Note: the PDK is modified. The flow below ran on IHP SG13G2 with a modified .lib file, in which the cells' delays, pin capacitances and power were randomly rescaled. The results are therefore not those of the original IHP SG13G2. The other PDK files (.lef, .gds, wire RC) are unchanged.

$ cat src/rtl/simon_core_param_if.sv
// Host-side handshake and data bus for simon_core_param. The host drives the master modport.
interface simon_core_param_if #(
  parameter int N = 32,
  parameter int M = 3
);
  logic                  newKey;
  logic [M-1:0][N-1:0]   KEY;
  logic                  newData;
  logic                  enc_dec;
  logic [1:0][N-1:0]     BLOCK;
  logic                  readData;
  logic                  loadKey;
  logic                  loadData;
  logic                  doneKey;
  logic                  doneData;
  logic [1:0][N-1:0]     outData;
  logic [3:0]            mode;

  modport master (
    output newKey, KEY, newData, enc_dec, BLOCK, readData,
    input  loadKey, loadData, doneKey, doneData, outData, mode
  );

  modport slave (
    input  newKey, KEY, newData, enc_dec, BLOCK, readData,
    output loadKey, loadData, doneKey, doneData, outData, mode
  );
endinterface

$ cat src/rtl/simon_core_param.sv
// Iterative SIMON (any legal N/M): expands the key once into a schedule RAM, then one round per clk.
// Optional feature macro SIMON_DECRYPT_EN adds the decrypt datapath and reverse key addressing.
module simon_core_param #(
  parameter int N  = 32,
  parameter int M  = 3,
  parameter int Cb = 7
) (
  input logic               clk,
  input logic               R,
  simon_core_param_if.slave bus
);
  function automatic int rounds_for(input int n, input int m);
    if (n == 16 && m == 4) return 32;
    if (n == 24 && m == 3) return 36;
    if (n == 24 && m == 4) return 36;
    if (n == 32 && m == 3) return 42;
    if (n == 32 && m == 4) return 44;
    if (n == 48 && m == 2) return 52;
    if (n == 48 && m == 3) return 54;
    if (n == 64 && m == 2) return 68;
    if (n == 64 && m == 3) return 69;
    if (n == 64 && m == 4) return 72;
    return 0;
  endfunction

  // Sequences are written z[0] first, so bit j of the sequence sits at literal bit 61-j.
  function automatic logic [61:0] z_for(input int n, input int m);
    logic [61:0] z0, z1, z2, z3, z4;
    z0 = 62'b11111010001001010110000111001101111101000100101011000011100110;
    z1 = 62'b10001110111110010011000010110101000111011111001001100001011010;
    z2 = 62'b10101111011100000011010010011000101000010001111110010110110011;
    z3 = 62'b11011011101011000110010111100000010010001010011100110100001111;
    z4 = 62'b11010001111001101011011000100000010111000011001010010011101111;
    if (n == 16)            return z0;
    if (n == 24)            return (m == 3) ? z0 : z1;
    if (n == 32)            return (m == 3) ? z2 : z3;
    if (n == 48)            return (m == 2) ? z2 : z3;
    if (m == 2)             return z2;
    if (m == 3)             return z3;
    return z4;
  endfunction

  localparam int              T    = rounds_for(N, M);
  localparam int              TD   = (T > 0) ? T : 2;
  localparam int              AW   = $clog2(TD);
  localparam logic [61:0]     ZSEQ = z_for(N, M);
  localparam logic [Cb-1:0]   LAST = Cb'(TD - 1);

  if (T == 0) begin : g_bad_nm
    $error("simon_core_param: unsupported N=%0d M=%0d", N, M);
  end
  if ((1 << Cb) <= T) begin : g_bad_cb
    $error("simon_core_param: Cb=%0d too small for T=%0d", Cb, T);
  end

  function automatic logic [N-1:0] rol(input logic [N-1:0] v, input int unsigned s);
    return (v << s) | (v >> (N - s));
  endfunction

  function automatic logic [N-1:0] ror(input logic [N-1:0] v, input int unsigned s);
    return (v >> s) | (v << (N - s));
  endfunction

  function automatic logic [N-1:0] sf(input logic [N-1:0] v);
    return (rol(v, 1) & rol(v, 8)) ^ rol(v, 2);
  endfunction

  typedef enum logic [3:0] {
    IDLE  = 4'd0,
    KEXP  = 4'd1,
    READY = 4'd2,
    RUN   = 4'd3,
    DONE  = 4'd4
  } state_t;

  state_t            state, state_nxt;
  logic [N-1:0]      kreg [M];
  logic [N-1:0]      win  [M];
  logic [N-1:0]      ram  [TD];
  logic [Cb-1:0]     kidx, rcnt, raddr;
  logic [5:0]        zi;
  logic [N-1:0]      x, y, rk, knew, ktmp;
  logic              kvalid, done_key_q, done_data_q, load_key, load_data, key_cap;
  logic [1:0][N-1:0] out_q;

  assign bus.loadKey  = load_key;
  assign bus.loadData = load_data;
  assign bus.doneKey  = done_key_q;
  assign bus.doneData = done_data_q;
  assign bus.outData  = out_q;
  assign bus.mode     = state;

  always_ff @(posedge clk) begin
    if (R) state <= IDLE;
    else   state <= state_nxt;
  end

  always_comb begin
    state_nxt = state;
    load_key  = 1'b0;
    load_data = 1'b0;
    case (state)
      IDLE: begin
        load_key = 1'b1;
        if (bus.newKey) state_nxt = KEXP;
      end
      KEXP:  if (kidx == LAST) state_nxt = READY;
      READY: begin
        load_key  = 1'b1;
        load_data = 1'b1;
        if (bus.newData && kvalid) state_nxt = RUN;
        else if (bus.newKey)       state_nxt = KEXP;
      end
      RUN:   if (rcnt == LAST) state_nxt = DONE;
      DONE:  if (done_data_q && bus.readData) state_nxt = READY;
      default: state_nxt = IDLE;
    endcase
  end

  assign key_cap = (state != KEXP) && (state_nxt == KEXP);

  // Only the last M words are needed to produce the next one, so expansion runs
  // from a shift window while the RAM only ever sees a single write per cycle.
  always_comb begin
    ktmp = ror(win[M-1], 3);
    if (M == 4) ktmp = ktmp ^ win[1];
    ktmp = ktmp ^ ror(ktmp, 1);
    knew = ~win[0] ^ ktmp ^ N'(ZSEQ[6'd61 - zi]) ^ N'(3);
  end

  always_ff @(posedge clk) begin
    if (key_cap) begin
      for (int unsigned j = 0; j < M; j++) begin
        kreg[j] <= bus.KEY[j];
        win[j]  <= bus.KEY[j];
      end
    end else if (state == KEXP) begin
      for (int unsigned j = 0; j + 1 < M; j++) win[j] <= win[j+1];
      win[M-1]             <= knew;
      ram[kidx[AW-1:0]]    <= knew;
    end
  end

`ifdef SIMON_DECRYPT_EN
  logic decr;
  assign raddr = decr ? (LAST - rcnt) : rcnt;
`else
  logic unused_enc_dec;
  assign unused_enc_dec = bus.enc_dec;
  assign raddr          = rcnt;
`endif

  // Words 0..M-1 live in the captured key registers; the RAM holds M..T-1.
  always_comb begin
    rk = ram[raddr[AW-1:0]];
    for (int unsigned j = 0; j < M; j++)
      if (raddr == Cb'(j)) rk = kreg[j];
  end

  always_ff @(posedge clk) begin
    if (R) begin
      kidx        <= '0;
      zi          <= '0;
      rcnt        <= '0;
      x           <= '0;
      y           <= '0;
      kvalid      <= 1'b0;
      done_key_q  <= 1'b0;
      done_data_q <= 1'b0;
      out_q       <= '0;
`ifdef SIMON_DECRYPT_EN
      decr        <= 1'b0;
`endif
    end else begin
      done_key_q <= 1'b0;
      if (key_cap) begin
        kidx   <= Cb'(M);
        zi     <= '0;
        kvalid <= 1'b0;
      end
      case (state)
        KEXP: begin
          kidx <= (kidx == LAST) ? kidx : kidx + Cb'(1);
          zi   <= (zi == 6'd61) ? '0 : zi + 6'd1;
          if (kidx == LAST) begin
            done_key_q <= 1'b1;
            kvalid     <= 1'b1;
          end
        end
        READY: if (bus.newData && kvalid) begin
          x    <= bus.BLOCK[1];
          y    <= bus.BLOCK[0];
          rcnt <= '0;
`ifdef SIMON_DECRYPT_EN
          decr <= ~bus.enc_dec;
`endif
        end
        RUN: begin
`ifdef SIMON_DECRYPT_EN
          if (decr) begin
            x <= y;
            y <= x ^ sf(y) ^ rk;
          end else
`endif
          begin
            x <= y ^ sf(x) ^ rk;
            y <= x;
          end
          if (rcnt != LAST) rcnt <= rcnt + Cb'(1);
        end
        DONE: begin
          if (!done_data_q) begin
            out_q       <= {x, y};
            done_data_q <= 1'b1;
          end else if (bus.readData) begin
            done_data_q <= 1'b0;
          end
        end
        default: ;
      endcase
    end
  end
endmodule
$ cat src/flat_wrapper.sv
// flat-port wrapper written by rule: the top's interface ports become plain ports
module simon_core_param_flat 
#(
  parameter int N  = 32,
  parameter int M  = 3,
  parameter int Cb = 7
)
  (clk, R, bus_newKey, bus_KEY, bus_newData, bus_enc_dec, bus_BLOCK, bus_readData, bus_loadKey, bus_loadData, bus_doneKey, bus_doneData, bus_outData, bus_mode);
  simon_core_param_if #(.N(N), .M(M)) bus_i ();
  input logic clk;
  input logic R;
  input wire logic [$bits(bus_i.newKey)-1:0] bus_newKey;
  input wire logic [$bits(bus_i.KEY)-1:0] bus_KEY;
  input wire logic [$bits(bus_i.newData)-1:0] bus_newData;
  input wire logic [$bits(bus_i.enc_dec)-1:0] bus_enc_dec;
  input wire logic [$bits(bus_i.BLOCK)-1:0] bus_BLOCK;
  input wire logic [$bits(bus_i.readData)-1:0] bus_readData;
  output wire logic [$bits(bus_i.loadKey)-1:0] bus_loadKey;
  output wire logic [$bits(bus_i.loadData)-1:0] bus_loadData;
  output wire logic [$bits(bus_i.doneKey)-1:0] bus_doneKey;
  output wire logic [$bits(bus_i.doneData)-1:0] bus_doneData;
  output wire logic [$bits(bus_i.outData)-1:0] bus_outData;
  output wire logic [$bits(bus_i.mode)-1:0] bus_mode;
  assign bus_i.newKey = bus_newKey;
  assign bus_i.KEY = bus_KEY;
  assign bus_i.newData = bus_newData;
  assign bus_i.enc_dec = bus_enc_dec;
  assign bus_i.BLOCK = bus_BLOCK;
  assign bus_i.readData = bus_readData;
  assign bus_loadKey = bus_i.loadKey;
  assign bus_loadData = bus_i.loadData;
  assign bus_doneKey = bus_i.doneKey;
  assign bus_doneData = bus_i.doneData;
  assign bus_outData = bus_i.outData;
  assign bus_mode = bus_i.mode;
  simon_core_param #(.N(N), .M(M), .Cb(Cb)) u_core (.clk(clk), .R(R), .bus(bus_i));
endmodule
$ cat config.mk
export PLATFORM = ihp-sg13g2
export DESIGN_NAME = simon_core_param_flat
export DESIGN_NICKNAME = d
export VERILOG_FILES = /design/src/rtl/simon_core_param_if.sv /design/src/rtl/simon_core_param.sv /design/src/flat_wrapper.sv
export SDC_FILE = /design/constraint.sdc
export NUM_CORES = 2
export LEC_CHECK = 0
export ABC_AREA = 1
export BUFFER_PORTS_ARGS = -buffer_cell sg13g2_buf_2
export CAP_MARGIN = 30
export CORE_MARGIN = 30
export CORE_UTILIZATION = 50
export CTS_BUF_LIST = sg13g2_buf_8
export DETAILED_ROUTE_END_ITERATION = 10
export HOLD_SLACK_MARGIN = 0.05
export LIB_FILES = /design/modified/sg13g2_stdcell_typ_1p20V_25C.lib
export PLACE_DENSITY = 0.72
export SLEW_MARGIN = 20
export SYNTH_ARGS = -nofsm -noshare
export SYNTH_HDL_FRONTEND = slang
export SYNTH_SLANG_ARGS = --single-unit
$ cat constraint.sdc
create_clock -name clk -period 1.91 [get_ports clk]
set_clock_uncertainty 0.15 [all_clocks]
set_input_delay 0.191 -clock clk [delete_from_list [all_inputs] [get_ports clk]]
set_output_delay 0.191 -clock clk [all_outputs]
set_load 0.01 [all_outputs]
$ cat ihp-sg13g2_excerpts/config.mk
# From ihp-sg13g2/config.mk (excerpt)
# A value set with ?= is a default, which the design's own settings replace.
export DONT_USE_CELLS += \
sg13g2_lgcp_1 \
sg13g2_sighold \
sg13g2_slgcp_1 \
sg13g2_dfrbp_2
export MIN_ROUTING_LAYER    ?= Metal2
export MAX_ROUTING_LAYER    ?= Metal5
$ cat ihp-sg13g2_excerpts/tech.lef
# From ihp-sg13g2/lef/sg13g2_tech.lef (excerpt)
LAYER Metal1
  TYPE ROUTING ;
  DIRECTION HORIZONTAL ;
  PITCH 0.42 ;
  WIDTH 0.16 ;
END Metal1
LAYER Metal2
  TYPE ROUTING ;
  DIRECTION VERTICAL ;
  PITCH 0.48 ;
  WIDTH 0.20 ;
END Metal2
LAYER Metal3
  TYPE ROUTING ;
  DIRECTION HORIZONTAL ;
  PITCH 0.42 ;
  WIDTH 0.20 ;
END Metal3
LAYER Metal4
  TYPE ROUTING ;
  DIRECTION VERTICAL ;
  PITCH 0.48 ;
  WIDTH 0.20 ;
END Metal4
LAYER Metal5
  TYPE ROUTING ;
  DIRECTION HORIZONTAL ;
  PITCH 0.42 ;
  WIDTH 0.20 ;
END Metal5
# From ihp-sg13g2/lef/sg13g2_stdcell.lef (excerpt)
SITE CoreSite
  CLASS CORE ;
  SIZE 0.48 BY 3.78 ;
END CoreSite
$ cat ihp-sg13g2_excerpts/setRC.tcl
# From ihp-sg13g2/setRC.tcl (excerpt)
# kohm/um and pF/um, for estimates until the routed wires are extracted.
set_layer_rc -layer Metal2 -resistance 2.53519E-03 -capacitance 1.69121E-04
set_layer_rc -layer Metal3 -resistance 1.54329E-03 -capacitance 1.82832E-04
set_layer_rc -layer Metal4 -resistance 6.31424E-04 -capacitance 1.66454E-04
set_layer_rc -layer Metal5 -resistance 6.84051E-04 -capacitance 8.57431E-05
set_wire_rc -signal -resistance 2.07259E-03 -capacitance 1.73072E-04
set_wire_rc -clock -resistance 2.48603E-03 -capacitance 1.44812E-04
$ cat ihp-sg13g2_excerpts/modified/cells.lib
/* modified .lib (not the original values) */
/* Excerpt of the modified library that the flow read. It holds, for a selection of cell families,
   the type with the most total area after synthesis. It also covers part of the worst setup path
   after synthesis. Some of that path's arcs have their delay table, with only the index points near
   the path's slews and loads. The other tables are samples, cut to their first index points. Other
   cells, attributes and tables are omitted. */
/* /design/modified/sg13g2_stdcell_typ_1p20V_25C.lib (modified) */
library (sg13g2_stdcell_typ_1p20V_25C) {
  delay_model : table_lookup;
  capacitive_load_unit (1,pf);
  leakage_power_unit : "1pW";
  time_unit : "1ns";
  voltage_unit : "1V";
  nom_voltage : 1.2;
  power_lut_template (POWER_7x7ds1) {
    variable_1 : input_transition_time;
    variable_2 : total_output_net_capacitance;
  }
  lu_table_template (TIMING_DELAY_7x7ds1) {
    variable_1 : input_net_transition;
    variable_2 : total_output_net_capacitance;
  }
  power_lut_template (passive_POWER_7x1ds1) {
    variable_1 : input_transition_time;
  }
  cell (sg13g2_a21oi_1) {
    area : 9.072;
    cell_leakage_power : 302.219;
    pin (Y) {
      direction : "output";
      function : "!((A1*A2)+B1)";
      timing () {
        related_pin : "A1";
        timing_sense : negative_unate;
        timing_type : combinational;
        cell_rise (TIMING_DELAY_7x7ds1) {
          index_1 ("0.0186, 0.0966, 0.174");
          index_2 ("0.001, 0.0234, 0.039");
          values ( \
            "0.0394046, 0.150111, 0.225738", \
            "0.0610242, 0.177376, 0.25336", \
            "0.0728587, 0.2003, 0.27725" \
          );
        }
      }
      internal_power () {
        related_pin : "B1";
        rise_power (POWER_7x7ds1) {
          index_1 ("0.0186, 0.0966, 0.174");
          index_2 ("0.001, 0.0234");
          values ( \
            "0.00264574, 0.00317362", \
            "0.00257561, 0.00288001", \
            "0.00275729, 0.0027897" \
          );
        }
      }
    }
    pin (A1) {
      direction : "input";
      capacitance : 0.00280295;
    }
    pin (A2) {
      direction : "input";
      capacitance : 0.00283603;
    }
    pin (B1) {
      direction : "input";
      capacitance : 0.00267681;
    }
  }
  cell (sg13g2_and2_1) {
    area : 9.072;
    cell_leakage_power : 265.587;
    pin (X) {
      direction : "output";
      function : "(A*B)";
    }
    pin (A) {
      direction : "input";
      capacitance : 0.00330533;
    }
    pin (B) {
      direction : "input";
      capacitance : 0.00329696;
    }
  }
  cell (sg13g2_and3_1) {
    area : 12.7008;
    pin (X) {
      direction : "output";
      function : "(A*B*C)";
      timing () {
        related_pin : "A";
        timing_sense : positive_unate;
        timing_type : combinational;
        cell_fall (TIMING_DELAY_7x7ds1) {
          index_1 ("0.0186, 0.0966");
          index_2 ("0.001, 0.0234");
          values ( \
            "0.071794, 0.139658", \
            "0.113105, 0.182721" \
          );
        }
      }
    }
    pin (A) {
      direction : "input";
      capacitance : 0.00329644;
    }
    pin (B) {
      direction : "input";
      capacitance : 0.00326873;
    }
    pin (C) {
      direction : "input";
      capacitance : 0.00327922;
    }
  }
  cell (sg13g2_buf_2) {
    area : 9.072;
    cell_leakage_power : 393.953;
    pin (X) {
      direction : "output";
      function : "A";
    }
    pin (A) {
      direction : "input";
      capacitance : 0.0024621;
    }
  }
  cell (sg13g2_buf_8) {
    area : 23.5872;
    pin (X) {
      direction : "output";
      function : "A";
      timing () {
        related_pin : "A";
        timing_sense : positive_unate;
        timing_type : combinational;
        cell_rise (TIMING_DELAY_7x7ds1) {
          index_1 ("0.0186, 0.0966");
          index_2 ("0.001, 0.1872");
          values ( \
            "0.0659271, 0.151879", \
            "0.110541, 0.19788" \
          );
        }
      }
    }
    pin (A) {
      direction : "input";
      capacitance : 0.00805183;
    }
  }
  cell (sg13g2_dfrbpq_1) {
    area : 48.9888;
    cell_leakage_power : 1332.45;
    pin (Q) {
      direction : "output";
      function : "IQ";
      timing () {
        related_pin : "CLK";
        timing_sense : non_unate;
        timing_type : rising_edge;
        cell_rise (TIMING_DELAY_7x7ds1) {
          index_1 ("0.0186, 0.0966");
          index_2 ("0.001, 0.0234");
          values ( \
            "0.114108, 0.161736", \
            "0.141535, 0.189582" \
          );
        }
      }
    }
    pin (CLK) {
      direction : "input";
      capacitance : 0.00354519;
      internal_power () {
        rise_power (passive_POWER_7x1ds1) {
          index_1 ("0.0186, 0.0966");
          values ( \
            "0.0115991, 0.0111935" \
          );
        }
      }
    }
    pin (D) {
      direction : "input";
      capacitance : 0.00181711;
    }
    pin (RESET_B) {
      direction : "input";
      capacitance : 0.00651092;
    }
    ff (IQ,IQN) {
      clear : "RESET_B'";
      clocked_on : "CLK";
      next_state : "D";
    }
  }
  cell (sg13g2_inv_1) {
    area : 5.4432;
    cell_leakage_power : 132.937;
    pin (Y) {
      direction : "output";
      function : "!(A)";
      timing () {
        related_pin : "A";
        timing_sense : negative_unate;
        timing_type : combinational;
        cell_rise (TIMING_DELAY_7x7ds1) {
          index_1 ("0.0186, 0.0966");
          index_2 ("0.001, 0.0234, 0.039");
          values ( \
            "0.0269398, 0.111215, 0.167859", \
            "0.0521818, 0.166866, 0.225768" \
          );
        }
      }
    }
    pin (A) {
      direction : "input";
      capacitance : 0.00375636;
    }
  }
  cell (sg13g2_mux2_1) {
    area : 18.144;
    cell_leakage_power : 475.434;
    pin (X) {
      direction : "output";
      function : "(!S*A0)+(S*A1)";
      timing () {
        related_pin : "A0";
        timing_sense : positive_unate;
        timing_type : combinational;
        cell_rise (TIMING_DELAY_7x7ds1) {
          index_1 ("0.0186, 0.0966, 0.174");
          index_2 ("0.001, 0.0234");
          values ( \
            "0.0777625, 0.147273", \
            "0.112718, 0.182556", \
            "0.136505, 0.207222" \
          );
        }
      }
    }
    pin (A0) {
      direction : "input";
      capacitance : 0.00336447;
    }
    pin (A1) {
      direction : "input";
      capacitance : 0.00349038;
    }
    pin (S) {
      direction : "input";
      capacitance : 0.00611088;
    }
  }
  cell (sg13g2_nand2_1) {
    area : 7.2576;
    cell_leakage_power : 107.244;
    pin (Y) {
      direction : "output";
      function : "!(A*B)";
    }
    pin (A) {
      direction : "input";
      capacitance : 0.00331882;
    }
    pin (B) {
      direction : "input";
      capacitance : 0.00342484;
    }
  }
  cell (sg13g2_nand3_1) {
    area : 9.072;
    pin (Y) {
      direction : "output";
      function : "!(A*B*C)";
      timing () {
        related_pin : "A";
        timing_sense : negative_unate;
        timing_type : combinational;
        cell_fall (TIMING_DELAY_7x7ds1) {
          index_1 ("0.0186, 0.0966, 0.174");
          index_2 ("0.001, 0.0234, 0.039");
          values ( \
            "0.0456868, 0.187453, 0.284238", \
            "0.0721974, 0.225764, 0.323101", \
            "0.0890585, 0.262422, 0.361685" \
          );
        }
      }
    }
    pin (A) {
      direction : "input";
      capacitance : 0.00331174;
    }
    pin (B) {
      direction : "input";
      capacitance : 0.00346091;
    }
    pin (C) {
      direction : "input";
      capacitance : 0.00342605;
    }
  }
  cell (sg13g2_nor2_1) {
    area : 7.2576;
    cell_leakage_power : 203.163;
    pin (Y) {
      direction : "output";
      function : "!(A+B)";
      timing () {
        related_pin : "B";
        timing_sense : negative_unate;
        timing_type : combinational;
        cell_rise (TIMING_DELAY_7x7ds1) {
          index_1 ("0.0186, 0.0966, 0.174");
          index_2 ("0.001, 0.0234");
          values ( \
            "0.0322538, 0.152774", \
            "0.0530697, 0.184901", \
            "0.0643135, 0.215169" \
          );
        }
      }
      internal_power () {
        related_pin : "B";
        rise_power (POWER_7x7ds1) {
          index_1 ("0.0186, 0.0966");
          index_2 ("0.001, 0.0234, 0.039");
          values ( \
            "0.00206115, 0.00244667, 0.00244898", \
            "0.00198418, 0.00221294, 0.00224572" \
          );
        }
      }
    }
    pin (A) {
      direction : "input";
      capacitance : 0.00392248;
    }
    pin (B) {
      direction : "input";
      capacitance : 0.00376559;
    }
  }
  cell (sg13g2_o21ai_1) {
    area : 9.072;
    cell_leakage_power : 286.206;
    pin (Y) {
      direction : "output";
      function : "!((A1+A2)*B1)";
      timing () {
        related_pin : "A2";
        timing_sense : negative_unate;
        timing_type : combinational;
        cell_fall (TIMING_DELAY_7x7ds1) {
          index_1 ("0.0186, 0.0966");
          index_2 ("0.001, 0.0234");
          values ( \
            "0.045614, 0.155061", \
            "0.0725761, 0.19574" \
          );
        }
      }
    }
    pin (A1) {
      direction : "input";
      capacitance : 0.00320297;
    }
    pin (A2) {
      direction : "input";
      capacitance : 0.00317357;
    }
    pin (B1) {
      direction : "input";
      capacitance : 0.00304915;
    }
  }
  cell (sg13g2_tiehi) {
    area : 7.2576;
    cell_leakage_power : 147.488;
    pin (L_HI) {
      direction : "output";
      function : "1";
    }
  }
  cell (sg13g2_xnor2_1) {
    area : 14.5152;
    cell_leakage_power : 284.36;
    pin (Y) {
      direction : "output";
      function : "!(A^B)";
      timing () {
        related_pin : "A";
        timing_sense : non_unate;
        timing_type : combinational;
        cell_rise (TIMING_DELAY_7x7ds1) {
          index_1 ("0.0186, 0.0966");
          index_2 ("0.001, 0.0234, 0.039");
          values ( \
            "0.0756106, 0.259117, 0.384122", \
            "0.113894, 0.30383, 0.429342" \
          );
        }
      }
    }
    pin (A) {
      direction : "input";
      capacitance : 0.00652128;
    }
    pin (B) {
      direction : "input";
      capacitance : 0.00590244;
    }
  }
}
The following results are with the modified .lib, not the original.
; ---- Use of the excerpt's cells after synthesis
[synth_cells_by_type]
columns = lib_cell, n, total_area_um2
row1 = dfrbpq_1, 1696, 83085.0
row2 = a21oi_1, 1956, 17744.8
row3 = nor2_1, 1479, 10734.0
row4 = o21ai_1, 1126, 10215.1
row5 = nand2_1, 1269, 9209.9
row6 = inv_1, 732, 3984.4
row7 = buf_2, 417, 3783.0
row8 = nand3_1, 232, 2104.7
row9 = xnor2_1, 73, 1059.6
row10 = buf_8, 33, 778.4
row11 = mux2_1, 17, 308.4
row12 = and2_1, 19, 172.4
row13 = and3_1, 1, 12.7
row14 = tiehi, 1, 7.3
row15 = types not in the excerpt (19), 865, 8212.6
row16 = all cells, 9916, 151412.3

; ---- Slew, load and delay along the worst setup path after synthesis
; Ideal clock, no wire load.
[synth_path_start]
path_type = reg-to-reg
launch_clk_at_ns = 0.0000
[synth_path_arcs]
columns = lib_cell, arc, edges, input_transition_ns, load_cap_pF, cell_delay_ns
row1 = dfrbpq_1, CLK to Q, rise to rise, 0.0000, 0.0182, 0.1440
row2 = buf_8, A to X, rise to rise, 0.0607, 0.0222, 0.0999
row3 = nor2_2, B to Y, rise to fall, 0.0313, 0.0165, 0.0404
row4 = inv_1, A to Y, fall to rise, 0.0439, 0.0074, 0.0621
row5 = nor2_2, B to Y, rise to fall, 0.0559, 0.0161, 0.0494
row6 = and3_1, A to X, fall to fall, 0.0419, 0.0024, 0.0885
row7 = buf_2, A to X, fall to fall, 0.0249, 0.0058, 0.0831
row8 = nor2_1, B to Y, fall to rise, 0.0270, 0.0025, 0.0427
row9 = buf_2, A to X, rise to rise, 0.0393, 0.0156, 0.1045
row10 = nor2b_2, A to Y, rise to fall, 0.0521, 0.0201, 0.0515
row11 = inv_4, A to Y, fall to rise, 0.0453, 0.0240, 0.0535
row12 = nand3_1, A to Y, rise to fall, 0.0476, 0.0099, 0.1138
row13 = nor2_2, B to Y, fall to rise, 0.1124, 0.0345, 0.1572
row14 = inv_4, A to Y, rise to fall, 0.1502, 0.0128, 0.0665
row15 = nor2_2, B to Y, fall to rise, 0.0477, 0.0164, 0.0810
row16 = buf_8, A to X, rise to rise, 0.0803, 0.0730, 0.1349
row17 = buf_16, A to X, rise to rise, 0.0605, 0.0558, 0.1028
row18 = buf_8, A to X, rise to rise, 0.0349, 0.0335, 0.0903
row19 = o21ai_1, A2 to Y, rise to fall, 0.0363, 0.0018, 0.0559
[synth_capture]
t_arrival_ns = 1.6217
required_ns = 1.6688
path_slack_ns = 0.0470

The following results are with the modified .lib, not the original.
==> impl_metrics.ini <==
[setup_path]
path_cells = buf_16 > buf_16 > buf_16 > buf_16 > buf_16 > buf_16 > buf_16 > buf_16 > o21ai_1 > nand3_1 > nand3_1 > a21oi_1 > a21oi_2 > nor2_2 > nor2_2 > nor2_1 > nor2_1 > a21oi_1 > nor2_1 > nor2_1
path_class = register to register
crit_top_cell = buf_16
cp.buffers_inverters = 8
timing.critical_path.to_type = register
cp.arrival_ns = 2.63
critPathTopFamily = buffers and inverters
max_stage_delay_ns = 0.16
slowest_stage = dfrbpq_2
cp-start-kind = register
worstPathRequired_ns = 2.30
crit_fanout = 8

[place]
dp_hpwl_mm = 320
gp_congestion = 0.528
dp_slack_ns = -0.741
dp_cells = 12800
io_buffers = 235

[synth]
yosysWarningCount = 2
seq_area_frac_synth_pct = 54.9
avgSynthCellArea_sq_um = 15.3
synth_cell_types = 33
netlist_instances = 9916
synth_seq_cells = 1696
yosys_most_used_dff = dfrbpq_1
syn_area_sq_mm = 0.151

[grt]
first_global_vias = 78300
grt_pass1_wl_mm = 616
antenna_found_initial = 2
grt_usage_pct = 14.3
grt_remaining_overflow = 0
grt_start_max_net_pins = 17

[final_layout]
layout.cells.non_filler = 13400
post-route-util_pct = 66.0
drive_gt1_share_pct = 15.4
insertedDiodeCount = 0
areaGrowthSynthToFinish_pct = 31.3
layout.nets = 13600

[clocking]
path_clk_slew_ns = 0.05
cts_tree = done
clkSinkCount = 1696
cts_max_level = 5
cts_made_buffers = 262
clock_path_buffers = 4
clk_latency_ns = 0.63
cts_root_buf = buf_8

[routing]
route.metal3.wl_mm = 184
vias_per_cell = 6.18
first_iter_violations = 7035
top_layer_used = Metal5
wl_mm = 437
dr_wl_metal4_mm = 42.8
dr.pass1.iters = 5
routedWlPerCell_microns = 32.6
drc = 0
routedLengthmetal2_mm = 210
drtAntennaViolNets = 0
vias = 82900

[power]
peakVddDrop_mv = 43.0
leakagePower_nw = 19500
power_mw = 97.0
power-per-cell-area_mw_per_mm2 = 488

[timing]
slew_headroom_pct = 80.1
hold_viol = 0
holdWs_ns = 0.0819
setup_violations = 211
worst_pin_slew_ns = 0.498
drv_fanout = 1
max_freq_ghz = 0.448
timing.final.crit_share_pct = 117
fin_ws_ns = -0.323
drv_slew = 0
rsz0062_at_grt = yes
fin_crit_ns = 2.23

[floorplan]
pin_count = 238
initial_core_util_pct = 50.3
taps = 0
core_area_sq_mm = 0.301
die_height_microns = 610
num_rows = 145
die_w_microns = 610
die-area_sq_mm = 0.372

[run]
drv_cap = 0

[run_status]
violations = max-fanout violations, negative setup slack
outcome = finished, violations left

[hold_path]
hold_class = register to register
-- area by class of cell --
class | count | area [sq um]
clock buffers | 275 | 6490
clock inverters | 2 | 10.9
fillers | 14100 | 102000
inverters | 746 | 4160
multi-input cells | 6527 | 57300
flip-flops and latches | 1696 | 83100
tie cells | 1697 | 12300
repair buffers | 2473 | 35400
-- worst min-delay path, delay by kind of cell (launching register included) --
family             cells  cell delay [ns]
DFF                    1             0.13
AOI/OAI and AO/OA      1             0.04
and+or+nand+nor        1             0.04
-- metrics by stage --
stage	instance area, sq um	setup TNS, ns
final	199000	-16.23
after global routing	199000	-60.10
after CTS	196000	-4.98
after detailed placement	181000	-70.02
after global placement	181000	-44.26
after floorplan	164000	0
-- cells in the final DEF (no fill, tap or decap), types with 14 or more instances in the layout --
cell type / synthesis / routed
a22oi_1: 32 / 32
nor3_1: 96 / 78
buf_1: 416 / 835
a221oi_1: 34 / 34
buf_8: 33 / 690
mux2_1: 17 / 17
and2_1: 19 / 15
a21oi_1: 1956 / 1820
dlygate4sd3_1: 0 / 329
xnor2_1: 73 / 73
dfrbpq_1: 1696 / 1687
nand2b_1: 42 / 37
nor2_1: 1479 / 1373
buf_4: 78 / 210
nor2b_1: 49 / 36
tiehi: 1 / 1696
xor2_1: 57 / 57
nor2b_2: 1 / 14
nand2_2: 8 / 154
nor3_2: 0 / 18
nand3_1: 232 / 232
buf_16: 1 / 135
nor2_2: 9 / 115
a21oi_2: 0 / 136
o21ai_1: 1126 / 1126
nand2_1: 1269 / 1123
buf_2: 417 / 549
inv_1: 732 / 728
a21o_1: 17 / 16
-- final timing paths --
| path | depth (start not counted) | end | slack [ns] | from |
|---|---|---|---|---|
| setup reg to reg | 20 | u_core.x[10] | -0.32 | register |
| setup / recovery | 20 | u_core.x[10] | -0.32 | register |
| hold reg to reg | 2 | u_core.kidx[6] | 0.08 | u_core.kidx[6] |
| hold / removal | 2 | u_core.kidx[6] | 0.08 | u_core.kidx[6] |
-- Yosys cell counts (32+ instances only) --
| cell | instances | area [sq um] |
|---|---|---|
| a221oi_1 | 34 | 494 |
| nor3_1 | 96 | 871 |
| xnor2_1 | 73 | 1060 |
| dfrbpq_1 | 1696 | 83100 |
| buf_8 | 33 | 778 |
| buf_2 | 417 | 3780 |
| nor2b_1 | 49 | 445 |
| nand2b_1 | 42 | 381 |
| nand3_1 | 232 | 2100 |
| buf_4 | 78 | 1130 |
| nand2_1 | 1269 | 9210 |
| xor2_1 | 57 | 827 |
| o21ai_1 | 1126 | 10200 |
| nor2_1 | 1479 | 10700 |
| buf_1 | 416 | 3020 |
| a22oi_1 | 32 | 347 |
| inv_1 | 732 | 3980 |
| a21oi_1 | 1956 | 17700 |
-- power by group --
group	switching, mW	internal (mW)
Sequential	1.24	54.0
Clock	10.4	11.5
Combinational	13.3	6.55
-- repair_timing --
action,4_1_cts,5_1_grt
pin swaps,117,175
endpoints found under the hold margin,301,8
setup endpoints to repair,876,927
setup buffers,39,51
resized for setup,547,385
hold buffers,322,7
-- cells by family (layout without fill, tap and decap cells) --
logic type	Yosys count	after routing	share of synthesized area, %
simple gates	3215	3215	16.0
compound gates	3165	3165	19.2
flops	1696	1696	54.9
buf+inv	1691	3496	8.49
xor+xnor	130	130	1.25
mux	17	17	0.204
other cells	2	1697	0.00959
-- sequential cells by signal, indices dropped and copies added, names as in the netlist, named ones only --
register	flops
u_core.y	32
u_core.zi	6
u_core.bus.doneData	1
u_core.bus.mode	3
u_core.kvalid	1
u_core.raddr	7
u_core.win	96
u_core.ram	1344
u_core.bus.outData	64
u_core.bus.doneKey	1
u_core.kreg	96
u_core.kidx	7
u_core.x	32
-- layer usage --
layer   vias up  track usage, %
Metal1    39100               -
Metal2    38900            34.5
Metal3     4802            22.2
Metal4      101            1.56
Metal5        -               0
(Power assumes the default switching activity.)
